`src/rtl/mastermind_pkg.sv`:
```
// Shared definitions for the Mastermind core: sizing constants, colour codes,
// scoring FSM encoding and the colour-code decode used for legality checks.
package mastermind_pkg;

   localparam int COLOR_W    = 3;
   localparam int NUM_PEGS   = 4;
   localparam int NUM_COLORS = 6;

   localparam int CODE_W = NUM_PEGS * COLOR_W;
   localparam int CNT_W  = $clog2(NUM_PEGS + 1);
   localparam int IDX_W  = $clog2(NUM_PEGS);
   localparam int CLR_W  = $clog2(NUM_COLORS + 1);

   // Colour codes; 0 marks an empty slot, codes above the last colour are unused.
   localparam logic [COLOR_W-1:0] COLOR_EMPTY  = 3'b000;
   localparam logic [COLOR_W-1:0] COLOR_RED    = 3'b001;
   localparam logic [COLOR_W-1:0] COLOR_GREEN  = 3'b010;
   localparam logic [COLOR_W-1:0] COLOR_BLUE   = 3'b011;
   localparam logic [COLOR_W-1:0] COLOR_YELLOW = 3'b100;
   localparam logic [COLOR_W-1:0] COLOR_ORANGE = 3'b101;
   localparam logic [COLOR_W-1:0] COLOR_PURPLE = 3'b110;

   typedef enum logic [1:0] {
      ST_IDLE  = 2'd0,
      ST_EXACT = 2'd1,
      ST_COLOR = 2'd2,
      ST_DONE  = 2'd3
   } state_t;

   // One-hot decode of a colour code, same mapping as the switch decode;
   // an all-zero result means the code is empty or out of range.
   function automatic logic [NUM_COLORS-1:0] color_onehot(input logic [COLOR_W-1:0] code);
      logic [NUM_COLORS-1:0] oh;
      oh = '0;
      case (code)
         COLOR_RED:    oh[0] = 1'b1;
         COLOR_GREEN:  oh[1] = 1'b1;
         COLOR_BLUE:   oh[2] = 1'b1;
         COLOR_YELLOW: oh[3] = 1'b1;
         COLOR_ORANGE: oh[4] = 1'b1;
         COLOR_PURPLE: oh[5] = 1'b1;
         default:      oh    = '0;
      endcase
      return oh;
   endfunction

endpackage

```
`src/rtl/mastermind_feedback.sv`:
```
// Mastermind scoring stage: latches guess/answer on start, counts exact hits
// one peg per cycle while building per-colour histograms of the unmatched
// pegs, then sums min(hist_g, hist_a) one colour per cycle for partial hits.
module mastermind_feedback
   import mastermind_pkg::*;
(
   input  logic              sys_clk,
   input  logic              Reset,
   input  logic              start,
   input  logic [CODE_W-1:0] guess,
   input  logic [CODE_W-1:0] answer,
   output logic              busy,
   output logic              done,
   output logic [CNT_W-1:0]  exact_cnt,
   output logic [CNT_W-1:0]  partial_cnt,
   output logic              win,
   output logic              invalid
);

   localparam logic [IDX_W-1:0] LAST_IDX = IDX_W'(NUM_PEGS - 1);
   localparam logic [CLR_W-1:0] LAST_CLR = CLR_W'(NUM_COLORS);
   localparam logic [CNT_W-1:0] ALL_HIT  = CNT_W'(NUM_PEGS);

   state_t              state_reg, state_next;
   logic [CODE_W-1:0]   guess_reg, answer_reg;
   logic [IDX_W-1:0]    idx_reg;
   logic [CLR_W-1:0]    clr_reg;
   logic [CNT_W-1:0]    hist_g_reg [0:NUM_COLORS];
   logic [CNT_W-1:0]    hist_a_reg [0:NUM_COLORS];

   logic [NUM_PEGS-1:0] peg_bad;
   logic                any_bad;
   logic [COLOR_W-1:0]  g_peg, a_peg;
   logic                peg_hit;
   logic [CNT_W-1:0]    exact_sum;
   logic [CNT_W-1:0]    hg_cur, ha_cur, min_hist;

   // A peg is bad if either the guess or the answer code decodes to no colour.
   generate
      for (genvar gi = 0; gi < NUM_PEGS; gi++) begin : g_legal
         assign peg_bad[gi] = ~(|color_onehot(guess[gi*COLOR_W +: COLOR_W]))
                            | ~(|color_onehot(answer[gi*COLOR_W +: COLOR_W]));
      end
   endgenerate

   assign any_bad   = |peg_bad;
   assign g_peg     = guess_reg[idx_reg*COLOR_W +: COLOR_W];
   assign a_peg     = answer_reg[idx_reg*COLOR_W +: COLOR_W];
   assign peg_hit   = (g_peg == a_peg);
   assign exact_sum = exact_cnt + CNT_W'(peg_hit);
   assign hg_cur    = hist_g_reg[clr_reg];
   assign ha_cur    = hist_a_reg[clr_reg];
   assign min_hist  = (hg_cur < ha_cur) ? hg_cur : ha_cur;

   assign busy = (state_reg != ST_IDLE);
   assign done = (state_reg == ST_DONE);

   // State register.
   always_ff @(posedge sys_clk or posedge Reset) begin
      if (Reset) state_reg <= ST_IDLE;
      else       state_reg <= state_next;
   end

   // Next-state logic: illegal codes skip straight to DONE.
   always_comb begin
      state_next = state_reg;
      case (state_reg)
         ST_IDLE:  if (start) state_next = any_bad ? ST_DONE : ST_EXACT;
         ST_EXACT: if (idx_reg == LAST_IDX) state_next = ST_COLOR;
         ST_COLOR: if (clr_reg == LAST_CLR) state_next = ST_DONE;
         ST_DONE:  state_next = ST_IDLE;
         default:  state_next = ST_IDLE;
      endcase
   end

   // Scoring datapath: operand capture, exact/histogram pass, colour pass.
   always_ff @(posedge sys_clk or posedge Reset) begin
      if (Reset) begin
         guess_reg   <= '0;
         answer_reg  <= '0;
         idx_reg     <= '0;
         clr_reg     <= '0;
         exact_cnt   <= '0;
         partial_cnt <= '0;
         win         <= 1'b0;
         invalid     <= 1'b0;
         for (int i = 0; i <= NUM_COLORS; i++) begin
            hist_g_reg[i] <= '0;
            hist_a_reg[i] <= '0;
         end
      end else begin
         case (state_reg)
            ST_IDLE: begin
               if (start) begin
                  guess_reg   <= guess;
                  answer_reg  <= answer;
                  idx_reg     <= '0;
                  clr_reg     <= '0;
                  exact_cnt   <= '0;
                  partial_cnt <= '0;
                  win         <= 1'b0;
                  invalid     <= any_bad;
                  for (int i = 0; i <= NUM_COLORS; i++) begin
                     hist_g_reg[i] <= '0;
                     hist_a_reg[i] <= '0;
                  end
               end
            end
            ST_EXACT: begin
               // Only unmatched pegs enter the histograms, so exact hits
               // are never double-counted as partial hits.
               if (peg_hit) begin
                  exact_cnt <= exact_sum;
               end else begin
                  hist_g_reg[g_peg] <= hist_g_reg[g_peg] + CNT_W'(1);
                  hist_a_reg[a_peg] <= hist_a_reg[a_peg] + CNT_W'(1);
               end
               idx_reg <= idx_reg + IDX_W'(1);
               if (idx_reg == LAST_IDX) begin
                  win     <= (exact_sum == ALL_HIT);
                  clr_reg <= CLR_W'(1);
               end
            end
            ST_COLOR: begin
               partial_cnt <= partial_cnt + min_hist;
               clr_reg     <= clr_reg + CLR_W'(1);
            end
            default: ;
         endcase
      end
   end

endmodule
```
`config.mk`:
```
export PLATFORM = ihp-sg13g2
export DESIGN_NAME = mastermind_feedback
export DESIGN_NICKNAME = d
export VERILOG_FILES = /design/src/rtl/mastermind_pkg.sv /design/src/rtl/mastermind_feedback.sv
export SDC_FILE = /design/constraint.sdc
export NUM_CORES = 1
export LEC_CHECK = 0
export ABC_CLOCK_PERIOD_IN_PS = 4500
export BUFFER_PORTS_ARGS = -buffer_cell sg13g2_buf_2
export CORE_ASPECT_RATIO = 1.1
export CORE_UTILIZATION = 42
export CTS_BUF_LIST = sg13g2_buf_16
export CTS_CLUSTER_SIZE = 7
export DETAILED_ROUTE_END_ITERATION = 10
export GPL_ROUTABILITY_DRIVEN = 0
export SLEW_MARGIN = 20
export SYNTH_ARGS = -nofsm -noshare
export SYNTH_HDL_FRONTEND = slang
export SYNTH_SLANG_ARGS = --single-unit
```
`constraint.sdc`:
```
create_clock -name sys_clk -period 4.5 [get_ports sys_clk]
set_input_delay 0.675 -clock sys_clk [delete_from_list [all_inputs] [get_ports sys_clk]]
set_output_delay 0.675 -clock sys_clk [all_outputs]
set_load 0.02 [all_outputs]
```
==> results of run 1 <==
[worst paths after layout]
check / endpoint / cells after the start / slack, ps
hold reg to reg: hist_a_reg[5] / 2 / 310
setup reg to reg: hist_a_reg[4] / 10 / 2120
setup / recovery: hist_a_reg[4] / 10 / 2120
min in group asynchronous: guess_reg[8] / 2 / 780
hold / removal: hist_a_reg[5] / 2 / 310
max in group asynchronous: hist_g_reg[0] / 6 / 2870
[cell type report]
class / instances / area, um2
repair buffers: 68 / 559
multi-input cells: 344 / 4070
fillers: 1149 / 10400
flip-flops and latches: 81 / 3970
clock inverters: 15 / 81.6
inverters: 32 / 183
clock buffers: 17 / 771
[tightest hold or removal path, cell delays in order, from the launching register on]
cell      delay [ps]
dfrbpq_1         190
nand2_1           40
o21ai_1           40
[metal layers]
metal,wire length [um],global-route usage
Metal5,0,0
Metal4,399,0
Metal3,6710,0.104
Metal2,8790,0.182
[cell usage after synthesis]
library cell and n:
nor3_1 12, xnor2_1 4, a21oi_2 1, mux2_1 54, inv_1 29, nand3_1 9
inv_2 2, nor2_1 20, buf_16 1, nand2b_1 8, nand2_2 5, or3_1 2
a221oi_1 2, buf_2 1, nor2b_1 8, buf_4 6, or4_1 1, o21ai_1 72
nor4_1 4, a22oi_1 16, and3_1 8, and2_1 3, buf_1 10, dfrbpq_1 81
nor3_2 1, buf_8 6, nor2b_2 1, nand2_1 70, inv_4 1, nand4_1 3
a21o_1 5, nand3b_1 3, xor2_1 3, a21oi_1 8, nor2_2 1, or2_1 5
mux4_1 15
[power by group]
group | switching (uW) | internal (uW)
clock network | 258 | 555
logic | 589 | 514
registers | 130 | 1320
total | 977 | 2390
[cell families (layout without fill, tap and decap cells)]
family                 after synthesis  count (layout)  synth area share
flip-flops                          81              81             0.463
multiplexers                        69              69             0.181
AND/OR/NAND/NOR                    164             164             0.165
buffers and inverters               56             132            0.0628
XOR/XNOR                             7               7            0.0118
AO/OA/AOI/OAI                      104             104             0.117
[stage by stage]
stage                     hold WS, ps  cells  total power (uW)  cell area, um2
after global placement            285    525              2530            8780
after detailed placement          296    525              2550            8780
after CTS                         304    557              3370            9630
after global routing              323    557              3520            9630
after floorplan                   270    481              2380            8580
final                             305    557              3370            9630
==> results.cfg, run 1 <==
[critical_path]
crit_slowest_cell = mux4_1
required_ps = 4560
cp_common_cell = buf_1
startpoint_type = flip-flop
critPathBufInv = 2
crit_path_max_incr_delay_ps = 410
cp_max_fo = 8
critical_path_class = reg -> reg
path_cells = buf_1 > mux4_1 > buf_1 > nor2b_2 > a22oi_1 > a21oi_1 > a21o_1 > or2_1 > nand3_1 > o21ai_1
startpoint = idx_reg[0]
critPathCaptureType = flip-flop
crit_family = simple AND/OR/NAND/NOR gates
crit_arrival_ps = 2440
rr_startpoint = idx_reg[0]

[cts]
cts_tree = built
cts-resized-gates = 0
clk_latency_ps = 210
postCtsSetupBuffers = 0
clkTransAtPathRegs_ps = 30
cts_sinks = 81
cts_buffers = 17
cts_htree_levels = 4
cts-root-buf = buf_16
clock_path_buffers = 2
cts_hold_buf = 0

[yosys]
syn-mean-instance-area_um2 = 17.8
ys_seq_area_frac = 0.463
synth_nets = 508
synthCells = 481
yosysTopAreaCellShare = 0.463
ys_ff_latch = 81
yosys_warnings = 1
synthesis.area_mm2 = 0.00858
synth_cell_type_count = 37
synth_area_leaders = dfrbpq_1, mux2_1, o21ai_1
synth_area_leader_cell = dfrbpq_1

[run_status]
run_status = finished with violations
violations = fanout limit

[layout]
nNetsFinal = 571
antenna_cells = 0
final_layout_size_suffix_gt1_frac = 0.117
final_common_cell = dfrbpq_1
fin_util = 0.481
most-common-layout-cells = dfrbpq_1, o21ai_1, nand2_1, mux2_1, inv_1
area_growth_pct = 12.3

[global_routing]
grt_usage = 0.0696
antenna_found_initial = 0
grt_max_degree = 17
gr-total-overflow = 0
grt_pass1_vias = 3869
grt_pass1_wl_mm = 25.4

[detailed_routing]
wl_per_cell_um = 28.5
first_pass_iters = 4
vias = 3819
drc_errors = 0
drtAntennaViolNets = 0
drt-total-wl_mm = 15.9
first_iter_violations = 243
viasPerCell = 6.86

[power]
powerDensity_mw_per_mm2 = 349
irDropWorstVdd_mv = 3.83
power.leakage_uw = 0.710

[sta]
tns_ps = 0
fin_skew_ps = 3.79
drv_fanout = 1
fmax_mhz = 421
period_share = 0.528
timing.slew.headroom = 0.840
drv_slew = 0
tightest_slew_ps = 402
finalHoldViolCount = 0
rsz0062_at_grt = false
setup_viol = 0
worst_slack_ps = 2120
period_needed_ps = 2380

[floorplanning]
coreArea_mm2 = 0.0200
die_x_um = 171
die_h_um = 185
num_rows = 39
die_area_mm2 = 0.0317
pin_count = 37
taps = 0
start_util = 0.428

[run]
drv_cap = 0

[hold_path]
hp-start = hist_a_reg[5]
hold_class = reg -> reg

[placement]
place_hpwl_mm = 12.0
place_ws_ps = 2140
port_buffers = 36
Power figures use the tool's default switching activity.
==> inputs of run 2 (changes only) <==
--- a/config.mk
+++ b/config.mk
@@ -5,7 +5,7 @@
 export SDC_FILE = /design/constraint.sdc
 export NUM_CORES = 1
 export LEC_CHECK = 0
-export ABC_CLOCK_PERIOD_IN_PS = 4500
+export ABC_CLOCK_PERIOD_IN_PS = 2500
 export BUFFER_PORTS_ARGS = -buffer_cell sg13g2_buf_2
 export CORE_ASPECT_RATIO = 1.1
 export CORE_UTILIZATION = 42
==> constraint.sdc (replaced) <==
create_clock -name sys_clk -period 2.5 [get_ports sys_clk]
set_input_delay 0.375 -clock sys_clk [delete_from_list [all_inputs] [get_ports sys_clk]]
set_output_delay 0.375 -clock sys_clk [all_outputs]
set_load 0.02 [all_outputs]
==> run 2 against run 1 <==
Against the previous run:
- the flow still finishes with violations (fanout limit)
- register-to-register slack got worse by 1800 ps
- count of clock-buffer cells in the layout unchanged
- fmax increased by 10%
- cell area increased by 0.41%
- sequential power up 81%
- combinational power is 81% higher
- die area unchanged
- critical path depth unchanged
- largest cell class unchanged
==> results.cfg, run 2 (synthesis results as in run 1) <==
[global_routing]
gr-total-overflow = 0
grt_pass1_wl_mm = 25.8
grt_max_degree = 17
grt_pass1_vias = 3840
antenna_found_initial = 0
grt_usage = 0.0709

[layout]
area_growth_pct = 12.8
nNetsFinal = 575
most-common-layout-cells = dfrbpq_1, o21ai_1, nand2_1, mux2_1, inv_1
antenna_cells = 0
fin_area_mm2 = 0.00967
stdcell_count = 561
final_common_cell = dfrbpq_1
final_layout_size_suffix_gt1_frac = 0.121

[power]
powerDensity_mw_per_mm2 = 628
swShare = 0.289
power_frac_clock = 0.239
power.leakage_uw = 0.713
p_seq_frac = 0.434
internal_power_uw = 4320
irDropWorstVdd_mv = 6.97
p_total_uw = 6080
power.switching_uw = 1760
pwr-share-comb = 0.327

[cts]
postCtsSetupBuffers = 0
clock_path_buffers = 2
clk_latency_ps = 210
cts_sinks = 81
cts_buffers = 17
cts_htree_levels = 4
clkTransAtPathRegs_ps = 30
cts_hold_buf = 0
cts-resized-gates = 0
cts_tree = built
cts-root-buf = buf_16

[sta]
drv_slew = 0
tightest_slew_ps = 370
drv_fanout = 1
setup_viol = 0
fin_skew_ps = 5.10
period_needed_ps = 2150
finalHoldViolCount = 0
period_share = 0.861
rsz0062_at_grt = false
fmax_mhz = 465
hold_slack_ps = 301
tns_ps = 0
timing.slew.headroom = 0.853

[run]
drv_cap = 0

[floorplanning]
taps = 0
coreArea_mm2 = 0.0200
pin_count = 37
start_util = 0.428
die_h_um = 185
die_x_um = 171
die_area_mm2 = 0.0317
num_rows = 39

[critical_path]
critPathBufInv = 2
path_cells = mux4_1 > xor2_1 > nor3_2 > nor2_2 > inv_4 > nand2_2 > buf_1 > o21ai_1 > nand2_1 > o21ai_1
critPathCaptureType = flip-flop
required_ps = 2570
crit_family = simple AND/OR/NAND/NOR gates
crit_path_max_incr_delay_ps = 440
startpoint_type = flip-flop
crit_arrival_ps = 2220
cp_common_cell = o21ai_1
critical_path_class = reg -> reg
crit_slowest_cell = mux4_1
cp_max_fo = 8

[detailed_routing]
vias = 3806
drc_errors = 0
wl_per_cell_um = 28.6
drtAntennaViolNets = 0
viasPerCell = 6.78
first_iter_violations = 287
drt-total-wl_mm = 16.0
first_pass_iters = 5

[placement]
placed_area_mm2 = 0.00882
dp.cells = 529
port_buffers = 36
place_hpwl_mm = 12.1

[run_status]
violations = fanout limit
run_status = finished with violations

[hold_path]
hold_class = reg -> reg
run 2: cell types whose count changed in the layout (fill, tap and decap cells not counted), sizes merged:
cell  previous run  this run
buf             85        89
run 2: final timing paths:
path,slack [ps],start,endpoint,depth (start not counted)
setup / recovery,350,idx_reg[0],hist_a_reg[11],10
hold / removal,300,hist_g_reg[19],hist_g_reg[19],2
setup reg to reg,350,idx_reg[0],hist_a_reg[11],10
hold reg to reg,300,hist_g_reg[19],hist_g_reg[19],2
max in group asynchronous,1390,Reset,answer_reg[10],5
min in group asynchronous,480,Reset,hist_a_reg[4],2
run 2: tightest hold or removal path: cells and delay by family, from the launching register on:
kind	cells	cell delay, ps
flops	1	190
simple gates	1	40
compound gates	1	40
run 2: power groups by stage:
stage / sequential [uW] / clock [uW] / combinational [uW]
global placement: 2650 / 0 / 1930
global route: 2680 / 1520 / 2170
detailed placement: 2650 / 0 / 1970
finish: 2630 / 1450 / 1990
CTS: 2640 / 1470 / 1980
floorplan: 2540 / 0 / 1750
run 2: area by class of cell:
class	count	area, um2
clock buffers	17	771
clock inverters	15	81.6
fillers	1111	10400
inverters	32	183
multi-input cells	344	4070
flip-flops and latches	81	3970
repair buffers	72	599
run 2: per-stage QoR:
step                utilization  setup slack [ps]
CTS                       0.483               323
floorplan                     -               513
global placement          0.441               379
detailed placement        0.441               355
finish                    0.483               348
global route              0.483               160
run 2: metal layers:
metal	routed length (um)	global-route usage	part of all wire	vias up
Metal3	6770	0.109	0.42	104
Metal5	21	0	0.0013	-
Metal2	8610	0.181	0.54	1778
Metal1	-	-	-	1922
Metal4	641	0.00143	0.040	2
==> inputs of run 3 (changes only) <==
--- a/config.mk
+++ b/config.mk
@@ -7,7 +7,7 @@
 export LEC_CHECK = 0
 export ABC_CLOCK_PERIOD_IN_PS = 2500
 export BUFFER_PORTS_ARGS = -buffer_cell sg13g2_buf_2
-export CORE_ASPECT_RATIO = 1.1
+export CORE_ASPECT_RATIO = 0.7
 export CORE_UTILIZATION = 42
 export CTS_BUF_LIST = sg13g2_buf_16
 export CTS_CLUSTER_SIZE = 7
==> run 3 against run 2 <==
Against the previous run:
- the flow still finishes with violations (fanout limit)
- largest power group unchanged
- worst hold slack better by 1.6 ps
- critical path depth up 1
- global-route usage is 0.20 points higher
- critical endpoint is now hist_a_reg[14]
- register-to-register slack worse by 60 ps
==> results.cfg, run 3 (synthesis results as in run 1) <==
[sta]
tightest_slew_ps = 437
finalHoldViolCount = 0
period_needed_ps = 2210
drv_slew = 0
tns_ps = 0
timing.slew.headroom = 0.826
rsz0062_at_grt = false
setup_viol = 0
period_share = 0.884
fin_skew_ps = 7.50
drv_fanout = 1
fmax_mhz = 452

[critical_path]
crit_slowest_cell = mux4_1
crit_arrival_ps = 2290
crit_path_max_incr_delay_ps = 390
rr_startpoint = idx_reg[0]
r2r_setup_slack_ps = 290
worstReg2RegEnd = hist_a_reg[14]
critical_path_class = reg -> reg
path_cells = buf_1 > mux4_1 > xor2_1 > nor3_2 > nor2_2 > inv_4 > nand2_2 > buf_1 > o21ai_1 > nand2_1 > o21ai_1
critPathCaptureType = flip-flop
startpoint = idx_reg[0]
required_ps = 2580
r2r_cells = 11
endpoint = hist_a_reg[14]
cp_max_fo = 8
startpoint_type = flip-flop

[floorplanning]
pin_count = 37
die_h_um = 155
coreArea_mm2 = 0.0200
taps = 0
die_x_um = 206
start_util = 0.430
die_area_mm2 = 0.0318
num_rows = 31

[power]
power_frac_clock = 0.236
p_seq_frac = 0.432
pwr-share-comb = 0.332
p_total_uw = 6100
internal_power_uw = 4310
swShare = 0.293
power.leakage_uw = 0.710
irDropWorstVdd_mv = 13.4
power.switching_uw = 1790
powerDensity_mw_per_mm2 = 631

[layout]
final_layout_size_suffix_gt1_frac = 0.120
nNetsFinal = 574
final_common_cell = dfrbpq_1
multi_input_area_mm2 = 0.00407
area_growth_pct = 12.6
fillers = 1115
most-common-layout-cells = dfrbpq_1, o21ai_1, nand2_1, mux2_1, inv_1
antenna_cells = 0
seqCellArea_mm2 = 0.00397

[global_routing]
gr-total-overflow = 0
antenna_found_initial = 0
grt_usage = 0.0729
grt_pass1_wl_mm = 26.5
grt_pass1_vias = 3990
grt_max_degree = 17

[detailed_routing]
wl_per_cell_um = 30.1
drtAntennaViolNets = 0
first_pass_iters = 4
drt-total-wl_mm = 16.8
vias = 3819
first_iter_violations = 187
viasPerCell = 6.82
drc_errors = 0

[placement]
port_buffers = 36
place_hpwl_mm = 13.2

[cts]
cts_htree_levels = 4
clkTransAtPathRegs_ps = 20
cts_tree = built
clock_path_buffers = 2
cts_sinks = 81
cts-resized-gates = 0
postCtsSetupBuffers = 0
cts_buffers = 17
cts_hold_buf = 0
clk_latency_ps = 220
cts-root-buf = buf_16

[run]
drv_cap = 0

[run_status]
violations = fanout limit
run_status = finished with violations

[hold_path]
whs_path_depth = 2
hold_class = reg -> reg
hp-start = hist_a_reg[9]
## run 3: worst min-delay path by stage
| stage | endpoint |
|---|---|
| detailed placement | hist_g_reg[11] |
| floorplan | hist_a_reg[9] |
| global placement | hist_g_reg[8] |
| CTS | hist_g_reg[14] |
| finish | hist_a_reg[9] |
| global route | hist_a_reg[9] |
## run 3: critical path, delay by kind of cell (launching register included)
| family | cells | cell delay, ps |
|---|---|---|
| AO/OA/AOI/OAI | 2 | 160 |
| XOR/XNOR | 1 | 150 |
| buffers and inverters | 3 | 490 |
| flip-flops | 1 | 310 |
| multiplexers | 1 | 390 |
| AND/OR/NAND/NOR | 4 | 570 |
## run 3: layout make-up
cell class	count	share of cell area
Clock buffer	17	0.0798
Clock inverter	15	0.00845
Inverter	32	0.0190
Multi-Input combinational cell	344	0.421
Sequential cell	81	0.411
Timing Repair Buffer	71	0.0605
## run 3: layer usage
layer | track usage | routed length, um | part of all wire | up-vias
Metal5 | 0 | 39 | 0.0023 | -
Metal2 | 0.159 | 7920 | 0.47 | 1820
Metal1 | - | - | - | 1914
Metal3 | 0.134 | 8500 | 0.50 | 81
Metal4 | 0.000563 | 389 | 0.023 | 4
## run 3: power by group through the flow
stage,Clock (uW),Sequential [uW],Combinational (uW)
final,1440,2640,2020
after global routing,1510,2680,2190
after CTS,1450,2640,2000
after detailed placement,0,2650,1980
after global placement,0,2640,1950
after floorplan,0,2540,1750
## run 3: metrics by stage
stage	worst slack (ps)	hold WS (ps)	instances	instance area [um2]	utilization
5_1_grt	104	318	560	9660	0.484
6_report	290	302	560	9660	0.484
2_1_floorplan	513	270	481	8580	-
4_1_cts	309	303	560	9660	0.484
3_5_place_dp	325	293	528	8810	0.441
3_3_place_gp	428	288	528	8810	0.441
